`src/rtl/level_gen_pkg.sv`:
```
// level_gen_pkg: state encoding and default dwell lengths for the tick-to-level generator.
package level_gen_pkg;
    typedef enum logic [1:0] {IDLE = 2'd0, HIGH = 2'd1, GUARD = 2'd2} state_t;
    localparam int DEF_HIGH_CYCLES = 4;
    localparam int DEF_LOW_CYCLES  = 2;
endpackage

```
`src/rtl/tick_to_level_gen_dwell_counter.sv`:
```
// dwell_counter: loadable down-counter that parks at zero and flags it.
module dwell_counter #(
    parameter int CNT_W = 8
) (
    input  logic             i_clk,
    input  logic             i_rst_n,
    input  logic             i_load,
    input  logic [CNT_W-1:0] i_value,
    output logic             o_zero
);
    logic [CNT_W-1:0] r_value;
    always_ff @(posedge i_clk or negedge i_rst_n) begin
        if (!i_rst_n) r_value <= '0;
        else if (i_load) r_value <= i_value;
        else if (r_value != '0) r_value <= r_value - 1'b1;
    end
    assign o_zero = (r_value == '0);
endmodule

```
`src/rtl/tick_to_level_gen.sv`:
```
// tick_to_level_gen: turns single-cycle ticks into HIGH_CYCLES-long level pulses,
// each followed by a LOW_CYCLES guard so every accepted tick yields one rising edge.
module tick_to_level_gen
    import level_gen_pkg::*;
#(
    parameter int HIGH_CYCLES = DEF_HIGH_CYCLES,
    parameter int LOW_CYCLES  = DEF_LOW_CYCLES,
    parameter int CNT_W       = 8,
    parameter int RETRIGGER   = 0
) (
    input  logic             i_clk,
    input  logic             i_rst_n,
    input  logic             i_tick,
    output logic             o_level,
    output logic             o_busy,
    output logic             o_drop,
    output logic [CNT_W-1:0] o_pulse_cnt
);
    localparam logic [CNT_W-1:0] HIGH_LOAD = CNT_W'(HIGH_CYCLES - 1);
    localparam logic [CNT_W-1:0] LOW_LOAD  = CNT_W'(LOW_CYCLES - 1);
    state_t           r_state, w_next;
    logic             r_pending, w_pending;
    logic             r_level, r_busy, r_drop;
    logic [CNT_W-1:0] r_pulse_cnt;
    logic             w_load, w_drop, w_start, w_zero;
    logic [CNT_W-1:0] w_load_val;
    dwell_counter #(.CNT_W(CNT_W)) u_dwell (
        .i_clk  (i_clk),
        .i_rst_n(i_rst_n),
        .i_load (w_load),
        .i_value(w_load_val),
        .o_zero (w_zero)
    );
    always_comb begin
        w_next     = r_state;
        w_pending  = r_pending;
        w_load     = 1'b0;
        w_load_val = HIGH_LOAD;
        w_drop     = 1'b0;
        w_start    = 1'b0;
        case (r_state)
            IDLE: begin
                w_next  = i_tick ? HIGH : IDLE;
                w_load  = i_tick;
                w_start = i_tick;
            end
            HIGH: begin
                // a retrigger reload wins over the end-of-pulse exit
                if (i_tick && RETRIGGER != 0) begin
                    w_load = 1'b1;
                end else begin
                    w_drop = i_tick;
                    if (w_zero) begin
                        w_next     = GUARD;
                        w_load     = 1'b1;
                        w_load_val = LOW_LOAD;
                    end
                end
            end
            GUARD: begin
                w_drop = i_tick && r_pending;
                if (w_zero) begin
                    w_pending = 1'b0;
                    w_next    = (r_pending || i_tick) ? HIGH : IDLE;
                    w_load    = r_pending || i_tick;
                    w_start   = r_pending || i_tick;
                end else begin
                    w_pending = r_pending || i_tick;
                end
            end
            default: w_next = IDLE;
        endcase
    end
    always_ff @(posedge i_clk or negedge i_rst_n) begin
        if (!i_rst_n) begin
            r_state     <= IDLE;
            r_pending   <= 1'b0;
            r_level     <= 1'b0;
            r_busy      <= 1'b0;
            r_drop      <= 1'b0;
            r_pulse_cnt <= '0;
        end else begin
            r_state     <= w_next;
            r_pending   <= w_pending;
            r_level     <= (w_next == HIGH);
            r_busy      <= (w_next != IDLE);
            r_drop      <= w_drop;
            r_pulse_cnt <= r_pulse_cnt + CNT_W'(w_start);
        end
    end
    assign o_level     = r_level;
    assign o_busy      = r_busy;
    assign o_drop      = r_drop;
    assign o_pulse_cnt = r_pulse_cnt;
endmodule

```
`config.mk`:
```
export PLATFORM = asap7
export DESIGN_NAME = tick_to_level_gen
export DESIGN_NICKNAME = d
export VERILOG_FILES = /design/src/rtl/level_gen_pkg.sv /design/src/rtl/tick_to_level_gen_dwell_counter.sv /design/src/rtl/tick_to_level_gen.sv
export SDC_FILE = /design/constraint.sdc
export NUM_CORES = 1
export LEC_CHECK = 0
export BUFFER_PORTS_ARGS = -buffer_cell BUFx2_ASAP7_75t_R
export CAP_MARGIN = 20
export CORE_AREA = 1.5 1.5 7.8 8
export CORNER = BC
export DETAILED_ROUTE_END_ITERATION = 10
export DIE_AREA = 0 0 9.3 9.5
export GPL_TIMING_DRIVEN = 0
export PLACE_DENSITY = 0.61
export REMOVE_ABC_BUFFERS = 1
export SLEW_MARGIN = 20
export SYNTH_ARGS = -nofsm -noshare
export SYNTH_HDL_FRONTEND = slang
export SYNTH_SLANG_ARGS = --single-unit
export TNS_END_PERCENT = 50
```
`constraint.sdc`:
```
# times in ps, capacitances in fF
create_clock -name i_clk -period 180 [get_ports i_clk]
set_input_delay 18 -clock i_clk [delete_from_list [all_inputs] [get_ports i_clk]]
set_output_delay 18 -clock i_clk [all_outputs]
set_load 2 [all_outputs]
```
`asap7_excerpts/config.mk`:
```
# Excerpt of asap7/config.mk
# A value set with ?= is a default, which the design's own settings replace.
export DONT_USE_CELLS          = *x1p*_ASAP7* *xp*_ASAP7*
export DONT_USE_CELLS          += SDF* ICG*
export PLACE_DENSITY ?= 0.60
export MIN_ROUTING_LAYER       ?= M2
export MIN_CLK_ROUTING_LAYER   ?= M4
export MAX_ROUTING_LAYER       ?= M7
```
`asap7_excerpts/tech.lef`:
```
# Excerpt of asap7/lef/asap7_tech_1x_201209.lef
LAYER M2
  TYPE ROUTING ;
  DIRECTION HORIZONTAL ;
  WIDTH 0.018 ;
  PITCH 0.045 0.036 ;
END M2
LAYER M3
  TYPE ROUTING ;
  DIRECTION VERTICAL ;
  PITCH 0.036 ;
  WIDTH 0.018 ;
END M3
LAYER M4
  TYPE ROUTING ;
  DIRECTION HORIZONTAL ;
  PITCH 0.048 ;
  WIDTH 0.024 ;
END M4
LAYER M5
  TYPE ROUTING ;
  DIRECTION VERTICAL ;
  PITCH 0.048 ;
  WIDTH 0.024 ;
END M5
LAYER M6
  TYPE ROUTING ;
  DIRECTION HORIZONTAL ;
  PITCH 0.064 ;
  WIDTH 0.032 ;
END M6
LAYER M7
  TYPE ROUTING ;
  DIRECTION VERTICAL ;
  PITCH 0.064 ;
  WIDTH 0.032 ;
  TYPE ROUTING ;
  DIRECTION VERTICAL ;
END M7
# Excerpt of asap7/lef/asap7sc7p5t_28_R_1x_220121a.lef
SITE asap7sc7p5t
  CLASS CORE ;
  SIZE 0.054 BY 0.270 ;
END asap7sc7p5t
```
`asap7_excerpts/setRC.tcl`:
```
# Excerpt of asap7/setRC.tcl
# Resistance in kohm and capacitance in fF, per um of wire. Final timing uses extracted values instead.
set_layer_rc -layer M2 -resistance 4.62311E-02 -capacitance 1.84542E-01
set_layer_rc -layer M3 -resistance 3.63251E-02 -capacitance 1.53955E-01
set_layer_rc -layer M4 -resistance 2.03083E-02 -capacitance 1.89434E-01
set_layer_rc -layer M5 -resistance 1.93005E-02 -capacitance 1.71593E-01
set_layer_rc -layer M6 -resistance 1.18619E-02 -capacitance 1.76146E-01
set_layer_rc -layer M7 -resistance 1.25311E-02 -capacitance 1.47030E-01
set_wire_rc -signal -resistance 3.23151E-02 -capacitance 1.73323E-01
set_wire_rc -clock -resistance 5.13971E-02 -capacitance 1.44549E-01
```
`asap7_excerpts/cells.lib`:
```
/* An excerpt, not the whole library; the values are those that the flow read. It holds, for a
   selection of cell families, the type with the most instances after synthesis of the first run.
   Some cells of the worst setup path after layout of the first run are included. Some of that
   path's arcs have their delay table, with only the index points near the path's slews and loads.
   Where several tables fit an arc's edges, the slowest sets its delay; tables that set no delay on
   this path are left out. The other tables are samples, cut to their first index points. Units and
   nominal conditions, the same in each file, are given once. Other cells, attributes and tables are
   omitted. */
/* asap7/lib/NLDM/asap7sc7p5t_AO_RVT_FF_nldm_211120.lib.gz */
library (asap7sc7p5t_AO_RVT_FF_nldm_211120) {
  delay_model : table_lookup;
  capacitive_load_unit (1,ff);
  leakage_power_unit : "1pW";
  time_unit : "1ps";
  voltage_unit : "1V";
  nom_temperature : 0;
  nom_voltage : 0.77;
  operating_conditions (PVT_0P77V_0C) {
    process : 1;
    temperature : 0;
    voltage : 0.77;
  }
  lu_table_template (delay_template_7x7_x1) {
    variable_1 : input_net_transition;
    variable_2 : total_output_net_capacitance;
  }
  power_lut_template (power_template_7x7_x1) {
    variable_1 : input_transition_time;
    variable_2 : total_output_net_capacitance;
  }
  cell (AO21x1_ASAP7_75t_R) {
    area : 0.08748;
    leakage_power () {
      value : 82.0151;
    }
    pin (Y) {
      direction : output;
      function : "(A1 * A2) + (B)";
      internal_power () {
        related_pin : "B";
        when : "(!A1 * !A2)";
        rise_power (power_template_7x7_x1) {
          index_1 ("5, 10, 20");
          index_2 ("0.72, 1.44, 2.88");
          values ( \
            "0.124563, 0.130423, 0.135505", \
            "0.118582, 0.123404, 0.128664", \
            "0.11508, 0.119451, 0.125006" \
          );
        }
      }
    }
    pin (A1) {
      direction : input;
      capacitance : 0.620008;
      rise_capacitance : 0.620008;
      fall_capacitance : 0.611597;
    }
    pin (A2) {
      direction : input;
      capacitance : 0.634173;
      rise_capacitance : 0.634173;
      fall_capacitance : 0.634001;
    }
    pin (B) {
      direction : input;
      capacitance : 0.634463;
      rise_capacitance : 0.626818;
      fall_capacitance : 0.634463;
    }
  }
  cell (AO32x2_ASAP7_75t_R) {
    area : 0.13122;
    pin (Y) {
      direction : output;
      function : "(A1 * A2 * A3) + (B1 * B2)";
      timing () {
        related_pin : "B1";
        timing_sense : positive_unate;
        timing_type : combinational;
        when : "(A1 * A2 * !A3 * B2)";
        cell_rise (delay_template_7x7_x1) {
          index_1 ("20, 40");
          index_2 ("1.44, 2.88, 5.76");
          values ( \
            "25.3464, 28.4376, 33.4839", \
            "30.4069, 33.5523, 38.6468" \
          );
        }
      }
    }
    pin (A1) {
      direction : input;
      capacitance : 0.561922;
      rise_capacitance : 0.557314;
      fall_capacitance : 0.561922;
    }
    pin (A2) {
      direction : input;
      capacitance : 0.469544;
      rise_capacitance : 0.469544;
      fall_capacitance : 0.466521;
    }
    pin (A3) {
      direction : input;
      capacitance : 0.517215;
      rise_capacitance : 0.517215;
      fall_capacitance : 0.513595;
    }
    pin (B1) {
      direction : input;
      capacitance : 0.487359;
      rise_capacitance : 0.487359;
      fall_capacitance : 0.487201;
    }
    pin (B2) {
      direction : input;
      capacitance : 0.443631;
      rise_capacitance : 0.443631;
      fall_capacitance : 0.438858;
    }
  }
}
/* asap7/lib/NLDM/asap7sc7p5t_INVBUF_RVT_FF_nldm_220122.lib.gz */
library (asap7sc7p5t_INVBUF_RVT_FF_nldm_211120) {
  cell (INVx1_ASAP7_75t_R) {
    area : 0.04374;
    leakage_power () {
      value : 32.6162;
    }
    pin (Y) {
      direction : output;
      function : "!A";
    }
    pin (A) {
      direction : input;
      capacitance : 0.683716;
      rise_capacitance : 0.683678;
      fall_capacitance : 0.683716;
    }
  }
}
/* asap7/lib/NLDM/asap7sc7p5t_SIMPLE_RVT_FF_nldm_211120.lib.gz */
library (asap7sc7p5t_SIMPLE_RVT_FF_nldm_250407) {
  lu_table_template (delay_template_7x7) {
    variable_1 : input_net_transition;
    variable_2 : total_output_net_capacitance;
  }
  cell (AND4x2_ASAP7_75t_R) {
    area : 0.11664;
    pin (Y) {
      direction : output;
      function : "(A * B * C * D)";
      timing () {
        related_pin : "C";
        timing_sense : positive_unate;
        timing_type : combinational;
        cell_rise (delay_template_7x7) {
          index_1 ("10, 20, 40");
          index_2 ("1.44, 2.88, 5.76");
          values ( \
            "26.7633, 30.035, 35.3594", \
            "28.2123, 31.4812, 36.802", \
            "30.7819, 34.1187, 39.4937" \
          );
        }
      }
      timing () {
        related_pin : "D";
        timing_sense : positive_unate;
        timing_type : combinational;
        cell_rise (delay_template_7x7) {
          index_1 ("20, 40, 80");
          index_2 ("1.44, 2.88, 5.76");
          values ( \
            "27.9629, 31.232, 36.5554", \
            "29.6108, 32.9151, 38.2894", \
            "32.0571, 35.4309, 40.8816" \
          );
        }
      }
    }
    pin (A) {
      direction : input;
      capacitance : 0.656848;
      rise_capacitance : 0.655768;
      fall_capacitance : 0.656848;
    }
    pin (B) {
      direction : input;
      capacitance : 0.613642;
      rise_capacitance : 0.613642;
      fall_capacitance : 0.602716;
    }
    pin (C) {
      direction : input;
      capacitance : 0.611367;
      rise_capacitance : 0.611367;
      fall_capacitance : 0.600087;
    }
    pin (D) {
      direction : input;
      capacitance : 0.629098;
      rise_capacitance : 0.629098;
      fall_capacitance : 0.616871;
    }
  }
  cell (XNOR2x1_ASAP7_75t_R) {
    area : 0.17496;
    pin (Y) {
      direction : output;
      function : "(A * B) + (!A * !B)";
      timing () {
        related_pin : "B";
        timing_sense : positive_unate;
        timing_type : combinational;
        when : "A";
        cell_rise (delay_template_7x7) {
          index_1 ("10, 20");
          index_2 ("0.72, 1.44, 2.88");
          values ( \
            "15.2475, 16.6891, 19.1478", \
            "16.9695, 18.4264, 20.9045" \
          );
        }
      }
    }
    pin (A) {
      direction : input;
      capacitance : 1.68122;
      rise_capacitance : 1.63658;
      fall_capacitance : 1.68122;
    }
    pin (B) {
      direction : input;
      capacitance : 1.69924;
      rise_capacitance : 1.68495;
      fall_capacitance : 1.69924;
    }
  }
}
/* asap7/lib/NLDM/asap7sc7p5t_SEQ_RVT_FF_nldm_220123.lib */
library (asap7sc7p5t_SEQ_RVT_FF_nldm_220123) {
  lu_table_template (delay_template_7x7) {
    variable_1 : input_net_transition;
    variable_2 : total_output_net_capacitance;
  }
  power_lut_template (passive_power_template_7x1) {
    variable_1 : input_transition_time;
  }
  cell (DFFASRHQNx1_ASAP7_75t_R) {
    area : 0.37908;
    leakage_power () {
      value : 190.671;
    }
    pin (QN) {
      direction : output;
      function : "IQN";
      timing () {
        related_pin : "CLK";
        timing_sense : non_unate;
        timing_type : rising_edge;
        cell_rise (delay_template_7x7) {
          index_1 ("20, 40, 80");
          index_2 ("2.88, 5.76, 11.52");
          values ( \
            "50.5411, 60.2201, 76.7139", \
            "54.4694, 64.1477, 80.6348", \
            "59.6159, 69.2883, 85.7843" \
          );
        }
      }
    }
    pin (CLK) {
      direction : input;
      capacitance : 0.503152;
      rise_capacitance : 0.503152;
      fall_capacitance : 0.502958;
      internal_power () {
        when : "(!D * !RESETN * !SETN * !QN)";
        rise_power (passive_power_template_7x1) {
          index_1 ("5, 10");
          values ( \
            "0.3345, 0.32966" \
          );
        }
      }
    }
    pin (D) {
      direction : input;
      capacitance : 0.623429;
      rise_capacitance : 0.623429;
      fall_capacitance : 0.620511;
    }
    pin (RESETN) {
      direction : input;
      capacitance : 0.802909;
      rise_capacitance : 0.802909;
      fall_capacitance : 0.800303;
    }
    pin (SETN) {
      direction : input;
      capacitance : 1.16446;
      rise_capacitance : 1.16211;
      fall_capacitance : 1.16446;
    }
    ff (IQN,IQNN) {
      clear : "!SETN";
      clocked_on : "CLK";
      next_state : "!D";
      preset : "!RESETN";
    }
  }
}
```
The excerpt's cells in the synthesized netlist of the first run

Instances and area:

| cell                          | number | area (µm²) |
|---|---|---|
| DFFASRHQNx1                   | 21     | 7.961 |
| INVx1                         | 16     | 0.700 |
| AO21x1                        | 9      | 0.787 |
| AND4x2                        | 4      | 0.467 |
| XNOR2x1                       | 1      | 0.175 |
| types not in the excerpt (18) | 49     | 5.278 |
| all cells                     | 100    | 15.367 |

Worst setup path after layout of the first run, arc by arc

Loads are pin plus wire capacitance. Wire resistance can move a delay away from a plain table lookup.

Path type: reg-to-reg
Clock arrival at the launching flip-flop: 33.7 ps

Arcs:

| cell        | timing arc | transitions  | wire delay to the input (ps) | input transition (ps) | fanout | load capacitance (fF) | arc delay (ps) | arrival at the output (ps) |
|---|---|---|---|---|---|---|---|---|
| DFFASRHQNx1 | CLK -> QN  | rise -> rise | 0.0                          | 26.1                  | 3      | 3.05                  | 52.2           | 85.9 |
| AND4x2      | D -> Y     | rise -> rise | 0.3                          | 28.8                  | 5      | 4.32                  | 34.3           | 120.5 |
| AO32x2      | B1 -> Y    | rise -> rise | 0.8                          | 22.0                  | 6      | 4.72                  | 32.0           | 153.3 |
| AND4x2      | C -> Y     | rise -> rise | 0.3                          | 21.7                  | 1      | 1.87                  | 29.3           | 183.0 |
| XNOR2x1     | B -> Y     | rise -> rise | 0.2                          | 13.3                  | 1      | 0.79                  | 15.9           | 199.1 |

Data arrival time: 199.2 ps
Data required time: 203.9 ps
Slack: 4.7 ps

==> results by group, run 1 <==
Drt
  – M3 wire length: 144 um
  – Detailed Route WL: 271 um
  – Vias: approximately 1100
  – Wire per inst: 1.40 um
  – Vias/cell: 5.51
  – Drt drc: 0
  – Drt initial violations: 25
  – DRT Pass-1 Iters: 2
  – M4 routed WL: 17 um
  – Final ANT Viol Nets: 0
  – Wire length on M2: approximately 110 um

Floorplanning
  – Total die area: 88.4 sq um
  – Die H: approximately 9.5 um
  – Total core area: 38.9 sq um
  – Initial Util: 0.395
  – Horiz. Die Dim: between 9 and 10 um
  – IO Pins: 14
  – Site Rows: 23

Place
  – Pre-CTS setup slack: -27.2 ps
  – DP Wirelength: about 180 um
  – Routability cong.: 0.467
  – I/O Buffers: 13

STA
  – Clk_skew: between 3 and 4 ps
  – Final-report setup violation count: 0
  – Pins over their slew limit: 0
  – Hold_ws: 11.9 ps
  – Worst Tran Pin Value: 70.1 ps
  – Final worst path period share: 0.974
  – Final WS setup: 4.75 ps
  – Relative slew slack: 0.781
  – Fmax: 5710 MHz
  – Final Hold Viols: 0
  – Unrepaired setup endpoints after global routing: false
  – Period minus WS final: 175 ps

Synth
  – Ys Warns: 1
  – Largest family of logic cells by synthesized area: simple AND/OR/NAND/NOR gates
  – Mapped Area: 15.4 sq um
  – Post-synthesis adder-cell area fraction: 0
  – Yosys cell types: 23
  – Compound-Gate Fraction of Synth Area: 0.107
  – Post-synthesis xor/xnor area fraction: 0.105
  – FF+latch count, synth: 21
  – Fraction of the mapped netlist area in simple logic gates: 0.212
  – Average cell area after synthesis: roughly 0.15 sq um
  – Synth Instances: 100
  – Seq/Total Area, Yosys: 0.518

Worst setup path
  – Slowest Stage Delay on Critical Path: 52 ps
  – Crit-path most repeated cell: AND4x2
  – Buf/Inv on CP: 0
  – R2R cell count: 4
  – Worst reg2reg startpoint: u_dwell.r_value[7]
  – Arr. time, crit path: 199 ps
  – R2R Setup Slk: about 4.7 ps
  – Worst flop-to-flop path endpoint: o_pulse_cnt[7]
  – Critical path endpoint category: register
  – Critical Path RT: roughly 200 ps
  – Kind of cell adding the most delay to the critical path: simple AND/OR/NAND/NOR gates
  – Worst Setup Start Kind: register
  – CP Max Fanout: 6
  – Critical Path Start: u_dwell.r_value[7]
  – Slowest-stage cell, CP: DFFASRHQNx1
  – Cells along the critical path: AND4x2 -> AO32x2 -> AND4x2 -> XNOR2x1
  – Crit path kind: register to register

Clocking
  – CTS tree: done
  – CTS H-Tree Depth: 1
  – Clock sinks: 21
  – Clock Pin Slew Worst Setup and Hold Paths: 26 ps
  – Inserted Clock Buffers: 3
  – Root Buffer: BUFx2
  – Later-pin clock latency in the skew report: about 34 ps
  – Clock Path Buffers: 2

Power and ir drop
  – Leak: roughly 9.6 nW
  – Largest vdd supply drop: 9.73 mV
  – PwrDens: 49000 nW/um^2

Global routing
  – GRT overflow: 0
  – Vias in the first global route: 988
  – Total track usage: 0.0391
  – First-pass GRT wire length: ~450 um
  – Pin count of the biggest net entering global routing: 22

Layout
  – Share of layout cells above drive strength 1: 0.358
  – Antenna Cells: 0
  – Final nets: roughly 150
  – Synthesis-to-layout area growth: 28.6%

Outcome
  – Outcome: complete, no violations

Run
  – Max cap viols: 0

Min path
  – Min-Delay Path Class: input port to asynchronous set/reset pin
-- per-stage QoR --
step | cells | TNS (ps) | total power [mW] | utilization | instance area [sq um]
3_5_place_dp | 178 | -304 | 0.829 | 0.473 | 18.4
5_1_grt | 194 | 0 | 1.00 | 0.508 | 19.8
3_3_place_gp | 178 | -296 | 0.824 | 0.473 | 18.4
4_1_cts | 191 | 0 | 0.961 | 0.501 | 19.5
2_1_floorplan | 119 | -91.1 | 0.736 | - | 16.1
6_report | 194 | 0 | 0.968 | 0.508 | 19.8
-- placed cells by master, fill, tap and decap left out --
cell type,netlist,layout
OR2x4,1,1
AND4x2,4,5
AO21x2,0,1
NOR2x1,8,8
BUFx3,0,8
INVx1,16,16
BUFx2,0,20
AOI21x1,3,3
AO32x2,0,1
XNOR2x1,1,1
AO32x1,1,1
DFFASRHQNx1,21,21
NAND2x1,3,3
AOI211x1,1,1
TIEHIx1,1,21
OR3x1,3,3
OA211x2,1,1
OR2x2,1,1
XNOR2x2,7,7
AO21x1,9,8
AND2x2,5,5
OR5x1,1,1
XOR2x2,2,2
OA21x2,1,1
AND3x1,8,8
-- area by class of cell --
cell class | count | area [sq um]
Inverter | 16 | 0.700
Timing Repair Buffer | 24 | 1.87
Clock buffer | 4 | 0.292
Sequential cell | 21 | 7.96
Tie cell | 21 | 0.919
Tap cell | 46 | 1.34
Multi-Input combinational cell | 62 | 6.68
Fill cell | 221 | 19.1
-- layer usage --
metal / part of all wire / track usage
M7: 0 / 0
M6: 0 / 0
M5: 0.011 / 0.0116
M4: 0.063 / 0.0109
M3: 0.53 / 0.0799
M2: 0.39 / 0.0870
-- worst max-delay path by stage --
stage / end / slack (ps) / cells past startpoint
final: o_pulse_cnt[7] / 5 / 4
after global routing: o_pulse_cnt[7] / 0.2 / 4
after CTS: o_pulse_cnt[7] / 2 / 4
after detailed placement: u_dwell.r_value[0] / -27 / 4
after global placement: u_dwell.r_value[0] / -26 / 4
after floorplan: o_pulse_cnt[7] / -12 / 4
-- flip-flops by register name, summed over array words and instances, names as in the netlist --
| register | count |
|---|---|
| o_pulse_cnt | 8 |
| u_dwell.r_value | 8 |
| o_busy | 1 |
| o_drop | 1 |
| o_level | 1 |
| r_pending | 1 |
| r_state | 1 |
-- cells in the mapped netlist --
master	number	area, sq um
OR3x1	3	0.262
AO32x1	1	0.117
AND3x1	8	0.700
OR2x2	1	0.0875
OR5x1	1	0.117
BUFx6f	1	0.146
AND2x2	5	0.437
XOR2x2	2	0.321
OR2x4	1	0.117
AOI211x1	1	0.175
XNOR2x2	7	1.12
XNOR2x1	1	0.175
AO21x1	9	0.787
INVx1	16	0.700
OA211x2	1	0.117
OA21x2	1	0.102
AND4x2	4	0.467
AND4x1	1	0.102
NOR2x1	8	0.700
AOI21x1	3	0.350
DFFASRHQNx1	21	7.96
TIEHIx1	1	0.0437
NAND2x1	3	0.262
-- worst register-to-register path, stage by stage, from the launching register on --
cell         delay, ps
DFFASRHQNx1         52
AND4x2              35
AO32x2              33
AND4x2              30
XNOR2x1             16
-- cell families after synthesis --
| family | Yosys count |
|---|---|
| flops | 21 |
| simple gates | 35 |
| other cells | 1 |
| buf+inv | 17 |
| xor+xnor | 10 |
| compound gates | 16 |
-- timing repair --
| item | 4_1_cts | 5_1_grt |
|---|---|---|
| hold buffers | 2 | 1 |
| endpoints found under the setup margin | 16 | 3 |
| gates cloned | 1 | 0 |
| pin swaps | 1 | 1 |
| resized for setup | 3 | 0 |
| setup buffers | 6 | 2 |
| endpoints found under the hold margin | 22 | 2 |
-- where the power goes --
| part | internal [mW] | total [mW] | switching, mW |
|---|---|---|---|
| Sequential | 0.284 | 0.361 | 0.0770 |
| Clock | 0.0298 | 0.0817 | 0.0519 |
| Combinational | 0.284 | 0.526 | 0.242 |
Power figures use the tool's default switching activity.
==> run 2: changes to the inputs <==
--- a/config.mk
+++ b/config.mk
@@ -5,7 +5,7 @@
 export SDC_FILE = /design/constraint.sdc
 export NUM_CORES = 1
 export LEC_CHECK = 0
-export BUFFER_PORTS_ARGS = -buffer_cell BUFx2_ASAP7_75t_R
+export BUFFER_PORTS_ARGS = -buffer_cell BUFx3_ASAP7_75t_R
 export CAP_MARGIN = 20
 export CORE_AREA = 1.5 1.5 7.8 8
 export CORNER = BC
==> run 2 against run 1 <==
Against the previous run: combinational power is 4.2% higher; design area is 1.4% higher; clock power is 0.6% higher; first-iteration DRC count is 40% higher; register-to-register slack hardly changed; critical path depth stayed put; sequential cell count stayed put; global-route usage hardly changed; fmax is 0.35% lower; routed wire length is 1.5% lower.
==> results by group, run 2 (same netlist as run 1, synthesis figures left out) <==
Outcome
  – Outcome: complete, no violations (unchanged)

Drt
  – Wire per inst: 1.37 um (was 1.40 um)
  – Vias/cell: 5.23 (was 5.51)
  – DRT Pass-1 Iters: 2 (unchanged)
  – M3 wire length: 138 um (was 144 um)
  – Drt drc: 0 (unchanged)
  – Drt initial violations: 35 (was 25)
  – Final ANT Viol Nets: 0 (unchanged)
  – M4 routed WL: 9 um (was 17 um)
  – Detailed Route WL: 267 um (was 271 um)
  – Vias: 1020 (was 1068)
  – Wire length on M2: 109 um (was 107 um)

Clocking
  – CTS tree: done (unchanged)
  – Later-pin clock latency in the skew report: 34 ps (about the same)
  – Root Buffer: BUFx2 (unchanged)
  – Clock Path Buffers: 2 (unchanged)
  – Inserted Clock Buffers: 3 (unchanged)
  – Clock sinks: 21 (unchanged)
  – CTS H-Tree Depth: 1 (unchanged)
  – Clock Pin Slew Worst Setup and Hold Paths: 25 ps (was 26 ps)

Global routing
  – First-pass GRT wire length: 434 um (was 449 um)
  – Pin count of the biggest net entering global routing: 22 (unchanged)
  – GRT overflow: 0 (unchanged)
  – Total track usage: 0.0390 (was 0.0391)
  – Vias in the first global route: 973 (was 988)

Power and ir drop
  – Combinational power share: 0.554 (was 0.543)
  – PwrDens: 49400 nW/um^2 (was 49000 nW/um^2)
  – Sw Ratio: 0.375 (was 0.383)
  – Clock Power Share: 0.083 (was 0.084)
  – Pwr Total: 0.990 mW (was 0.968 mW)
  – Leak: 9.98 nW (was 9.64 nW)
  – Largest vdd supply drop: 10.6 mV (was 9.73 mV)
  – Pint: 0.619 mW (was 0.597 mW)
  – Seq pwr share: 0.363 (was 0.373)
  – Sw Pwr: 0.371 mW (about the same)

STA
  – Fmax: 5690 MHz (was 5710 MHz)
  – Clk_skew: 2.80 ps (was 3.32 ps)
  – Final-report setup violation count: 0 (unchanged)
  – Period minus WS final: 176 ps (was 175 ps)
  – Final worst path period share: 0.977 (was 0.974)
  – Worst Tran Pin Value: 68.6 ps (was 70.1 ps)
  – Pins over their slew limit: 0 (unchanged)
  – Final WS setup: 4.14 ps (was 4.75 ps)
  – Setup TNS: 0 ps (unchanged)
  – Unrepaired setup endpoints after global routing: false (unchanged)
  – Relative slew slack: 0.786 (was 0.781)
  – Final Hold Viols: 0 (unchanged)

Layout
  – Leading cell type in the layout, fill and taps excluded: BUFx3
  – Most frequent cells in the layout: BUFx3, DFFASRHQNx1, TIEHIx1, INVx1 (was DFFASRHQNx1, TIEHIx1, BUFx2, INVx1)
  – Final Instance Area: 20.0 sq um (was 19.8 sq um)
  – Share of layout cells above drive strength 1: 0.362 (was 0.358)
  – Antenna Cells: 0 (unchanged)
  – Final nets: 153 (was 152)
  – Synthesis-to-layout area growth: 30.4% (was 28.6%)
  – Non-filler instance count after layout: 195 (was 194)
  – # fillers: 205 (was 221)

Place
  – I/O Buffers: 13 (unchanged)
  – DP Wirelength: 187 um (was 184 um)
  – Placed cells: 178 (unchanged)
  – Pre-CTS setup slack: -27.9 ps (was -27.2 ps)
  – Routability cong.: 0.467 (about the same)
  – Placed Area: 18.6 sq um (was 18.4 sq um)

Floorplanning
  – IO Pins: 14 (unchanged)
  – Total die area: 88.4 sq um (unchanged)
  – Horiz. Die Dim: 9.30 um (unchanged)
  – Die H: 9.50 um (unchanged)
  – Initial Util: 0.395 (unchanged)
  – Total core area: 38.9 sq um (unchanged)
  – Site Rows: 23 (unchanged)

Worst setup path
  – Critical Path RT: 202 ps (was 204 ps)
  – Worst Setup Start Kind: register (unchanged)
  – CP Max Fanout: 5 (was 6)
  – Critical path endpoint category: register (unchanged)
  – Crit path kind: register to register (unchanged)
  – Arr. time, crit path: 198 ps (was 199 ps)

Run
  – Max cap viols: 0 (unchanged)

Min path
  – Min-Delay Path Class: input port to register (was input port to asynchronous set/reset pin)
run 2: cell count changes in the layout (fill, tap and decap cells not counted), sizes merged:
| cell | delta |
|---|---|
| BUF | +1 |
run 2: power by group through the flow:
stage          sequential [mW]  combinational (mW)  clock (mW)
5_1_grt                  0.366               0.571      0.0893
3_5_place_dp             0.379               0.471           0
3_3_place_gp             0.376               0.468           0
4_1_cts                  0.362               0.536      0.0848
6_report                 0.359               0.548      0.0822
2_1_floorplan            0.367               0.369           0
run 2: layout make-up:
| class | count | area, sq um | share of cell area |
|---|---|---|---|
| Clock buffer | 4 | 0.292 | 0.0146 |
| Inverter | 16 | 0.700 | 0.0349 |
| Multi-Input combinational cell | 62 | 6.68 | 0.333 |
| Sequential cell | 21 | 7.96 | 0.397 |
| Tap cell | 46 | 1.34 | 0.0670 |
| Tie cell | 21 | 0.919 | 0.0459 |
| Timing Repair Buffer | 25 | 2.14 | 0.107 |
run 2: per-layer routing:
| metal | up-vias | part of all wire | global-route usage |
|---|---|---|---|
| M2 | 567 | 0.41 | 0.0845 |
| M3 | 35 | 0.52 | 0.0771 |
| M4 | 13 | 0.034 | 0.00958 |
| M1 | 405 | - | - |
| M6 | 0 | 0 | 0 |
| M5 | 0 | 0.034 | 0.0188 |
| M7 | - | 0 | 0 |
run 2: stage by stage:
stage	utilization	hold WS, ps
6_report	0.515	9.50
2_1_floorplan	-	1.10
3_5_place_dp	0.478	22.4
3_3_place_gp	0.478	22.2
4_1_cts	0.508	8.23
5_1_grt	0.515	7.23
run 2: worst paths after layout:
path / from / to / slack, ps / cells past startpoint
worst max-delay path: u_dwell.r_value[7] / u_dwell.r_value[0] / 4 / 4
worst min-delay path: i_tick / o_drop / 9 / 3
worst max register to register: u_dwell.r_value[7] / u_dwell.r_value[0] / 4 / 4
worst min register to register: o_pulse_cnt[7] / o_pulse_cnt[7] / 40 / 1
max in group asynchronous: i_rst_n / u_dwell.r_value[0] / 153 / 3
min in group asynchronous: i_rst_n / o_pulse_cnt[2] / 11 / 3
run 2: critical path, cell delays in order (launching register included):
cell         delay, ps
DFFASRHQNx1         52
AND4x2              34
AO32x1              33
AO21x2              29
AO21x1              14
run 2: timing repair:
| item | CTS | global route |
|---|---|---|
| setup endpoints to repair | 16 | 1 |
| hold buffers | 3 | 0 |
| gates resized for setup | 3 | 0 |
| pin swaps | 1 | 2 |
| cloned | 1 | 0 |
| setup buffers | 6 | 3 |
| hold endpoints to repair | 22 | 0 |
==> run 3: changes to the inputs <==
--- a/config.mk
+++ b/config.mk
@@ -7,10 +7,10 @@
 export LEC_CHECK = 0
 export BUFFER_PORTS_ARGS = -buffer_cell BUFx3_ASAP7_75t_R
 export CAP_MARGIN = 20
-export CORE_AREA = 1.5 1.5 7.8 8
+export CORE_AREA = 1 1 7.3 7.5
 export CORNER = BC
 export DETAILED_ROUTE_END_ITERATION = 10
-export DIE_AREA = 0 0 9.3 9.5
+export DIE_AREA = 0 0 8.3 8.5
 export GPL_TIMING_DRIVEN = 0
 export PLACE_DENSITY = 0.61
 export REMOVE_ABC_BUFFERS = 1
==> run 3 against run 2 <==
Against the previous run: combinational power is 1% higher; critical path depth rose by 1; sequential cell count stayed put; sequential power increased by 1%; routed wire length fell by 3.0%; cell count grew 2.1%; register-to-register slack is essentially flat; utilization rose by 0.90 points; non-clock buffer count is 4 higher; fmax shrank 0.41%; sequential share of layout area fell by 0.68 points; largest cell class unchanged; highest routed layer unchanged.
==> results by group, run 3 (same netlist as run 1, synthesis figures left out) <==
STA
  – Period minus WS final: 177 ps (was 176 ps)
  – Final worst path period share: 0.981 (was 0.977)
  – Final Hold Viols: 0 (unchanged)
  – Fmax: 5660 MHz (was 5690 MHz)
  – Unrepaired setup endpoints after global routing: false (unchanged)
  – Final-report setup violation count: 0 (unchanged)
  – Relative slew slack: 0.787 (was 0.786)
  – Clk_skew: 2.76 ps (was 2.80 ps)
  – Hold_ws: 9.72 ps (was 9.50 ps)
  – Final WS setup: 3.42 ps (was 4.14 ps)
  – Pins over their slew limit: 0 (unchanged)
  – Worst Tran Pin Value: 68.1 ps (was 68.6 ps)

Floorplanning
  – Total die area: 70.6 sq um (was 88.4 sq um)
  – Total core area: 38.9 sq um (unchanged)
  – Horiz. Die Dim: 8.30 um (was 9.30 um)
  – Die H: 8.50 um (was 9.50 um)
  – Initial Util: 0.395 (unchanged)
  – IO Pins: 14 (unchanged)
  – Site Rows: 23 (unchanged)

Clocking
  – CTS H-Tree Depth: 1 (unchanged)
  – Clock Pin Slew Worst Setup and Hold Paths: 25 ps (about the same)
  – Root Buffer: BUFx2 (unchanged)
  – Inserted Clock Buffers: 3 (unchanged)
  – Later-pin clock latency in the skew report: 34 ps (about the same)
  – CTS tree: done (unchanged)
  – Clock sinks: 21 (unchanged)
  – Clock Path Buffers: 2 (unchanged)

Layout
  – Leading cell type in the layout, fill and taps excluded: BUFx3 (unchanged)
  – Share of layout cells above drive strength 1: 0.379 (was 0.362)
  – Final Instance Area: 20.4 sq um (was 20.0 sq um)
  – Antenna Cells: 0 (unchanged)
  – Synthesis-to-layout area growth: 32.6% (was 30.4%)
  – # fillers: 212 (was 205)
  – Final nets: 157 (was 153)
  – FF+latch area: 7.96 sq um (unchanged)
  – Area occupied by multi-input gates: 6.68 sq um (unchanged)
  – Non-filler instance count after layout: 199 (was 195)
  – Most frequent cells in the layout: BUFx3, DFFASRHQNx1, TIEHIx1, INVx1 (unchanged)

Drt
  – DRT Pass-1 Iters: 3 (was 2)
  – Wire per inst: 1.30 um (was 1.37 um)
  – Drt drc: 0 (unchanged)
  – Final ANT Viol Nets: 0 (unchanged)
  – Vias/cell: 5.26 (was 5.23)
  – Detailed Route WL: 259 um (was 267 um)
  – Vias: 1047 (was 1020)
  – Drt initial violations: 15 (was 35)

Global routing
  – Vias in the first global route: 948 (was 973)
  – Total track usage: 0.0491 (was 0.0390)
  – Pin count of the biggest net entering global routing: 22 (unchanged)
  – GRT overflow: 0 (unchanged)
  – First-pass GRT wire length: 431 um (was 434 um)

Place
  – DP Wirelength: 172 um (was 187 um)
  – Routability cong.: 0.460 (was 0.467)
  – Placed Area: 18.6 sq um (unchanged)
  – Placed cells: 178 (unchanged)
  – Pre-CTS setup slack: -29.6 ps (was -27.9 ps)
  – I/O Buffers: 13 (unchanged)

Worst setup path
  – Critical path endpoint category: register (unchanged)
  – Slowest Stage Delay on Critical Path: 53 ps (was 52 ps)
  – Worst Setup Start Kind: register (unchanged)
  – Crit-path most repeated cell: AND4x2
  – CP Max Fanout: 5 (unchanged)
  – R2R Setup Slk: 3 ps (was 4 ps)
  – Crit path kind: register to register (unchanged)
  – Cells along the critical path: AND4x2 -> BUFx3 -> AND4x2 -> AO21x2 -> AO21x1 (was AND4x2 -> AO32x1 -> AO21x2 -> AO21x1)
  – Critical Path RT: 202 ps (about the same)
  – Slowest-stage cell, CP: DFFASRHQNx1 (unchanged)
  – Arr. time, crit path: 199 ps (was 198 ps)

Power and ir drop
  – Leak: 10.5 nW (was 9.98 nW)
  – Largest vdd supply drop: 9.76 mV (was 10.6 mV)
  – PwrDens: 49100 nW/um^2 (was 49400 nW/um^2)

Outcome
  – Outcome: complete, no violations (unchanged)

Min path
  – Min-Delay Path Class: input port to register (unchanged)

Run
  – Max cap viols: 0 (unchanged)
==> run 3: cell types whose count changed in the layout (fill, tap and decap cells not counted) <==
cell / before / now
BUFx3: 22 / 26
==> run 3: worst max-delay path, delay by kind of cell, from the launching register on <==
kind	cells	cell delay (ps)
AOI/OAI and AO/OA	2	36
and+or+nand+nor	2	59
buffers and inverters	1	16
DFF	1	53
==> run 3: path summary, 6_finish.rpt <==
| path | startpoint | end | cells after the start |
|---|---|---|---|
| setup / recovery | u_dwell.r_value[6] | u_dwell.r_value[0] | 5 |
| hold / removal | i_tick | o_drop | 3 |
| setup reg to reg | u_dwell.r_value[6] | u_dwell.r_value[0] | 5 |
| hold reg to reg | o_pulse_cnt[7] | o_pulse_cnt[7] | 1 |
| max in group asynchronous | i_rst_n | r_state[1] | 3 |
| min in group asynchronous | i_rst_n | o_pulse_cnt[3] | 3 |
==> run 3: where the power goes <==
part	switching, mW	internal (mW)
Clock	0.0525	0.0298
Combinational	0.241	0.314
Sequential	0.0797	0.284
==> run 3: what timing repair did <==
action                                  in CTS  in global routing
gates cloned                                 1                  0
setup buffers                                5                  8
endpoints found under the hold margin       22                  0
pin swaps                                    2                  2
hold buffers                                 3                  0
gates resized for setup                      3                  0
endpoints found under the setup margin      16                  5
==> run 3: layout make-up <==
cell class	instances	area share
inverter	16	0.0343
sequential	21	0.391
tie	21	0.0451
clock buffer	4	0.0143
timing repair buffer	29	0.122
tap	46	0.0658
multi-input combinational	62	0.328
==> run 3: metal layers <==
metal / share of wire / vias to the layer above / wire (um) / GRT usage
M1: - / 413 / - / -
M2: 0.42 / 585 / 110 / 0.117
M3: 0.48 / 37 / 124 / 0.0896
M4: 0.062 / 12 / 16 / 0.0143
M5: 0.035 / 0 / 9 / 0.0211
M6: 0 / 0 / 0 / 0
M7: 0 / - / 0 / 0
==> run 3: per-stage QoR <==
stage                     utilization  setup TNS (ps)  power, mW
after floorplan                     -           -91.1      0.736
after global placement          0.478            -299      0.842
after detailed placement        0.478            -339      0.847
after CTS                       0.506               0      0.981
after global routing            0.524               0       1.04
final                           0.524               0       1.00
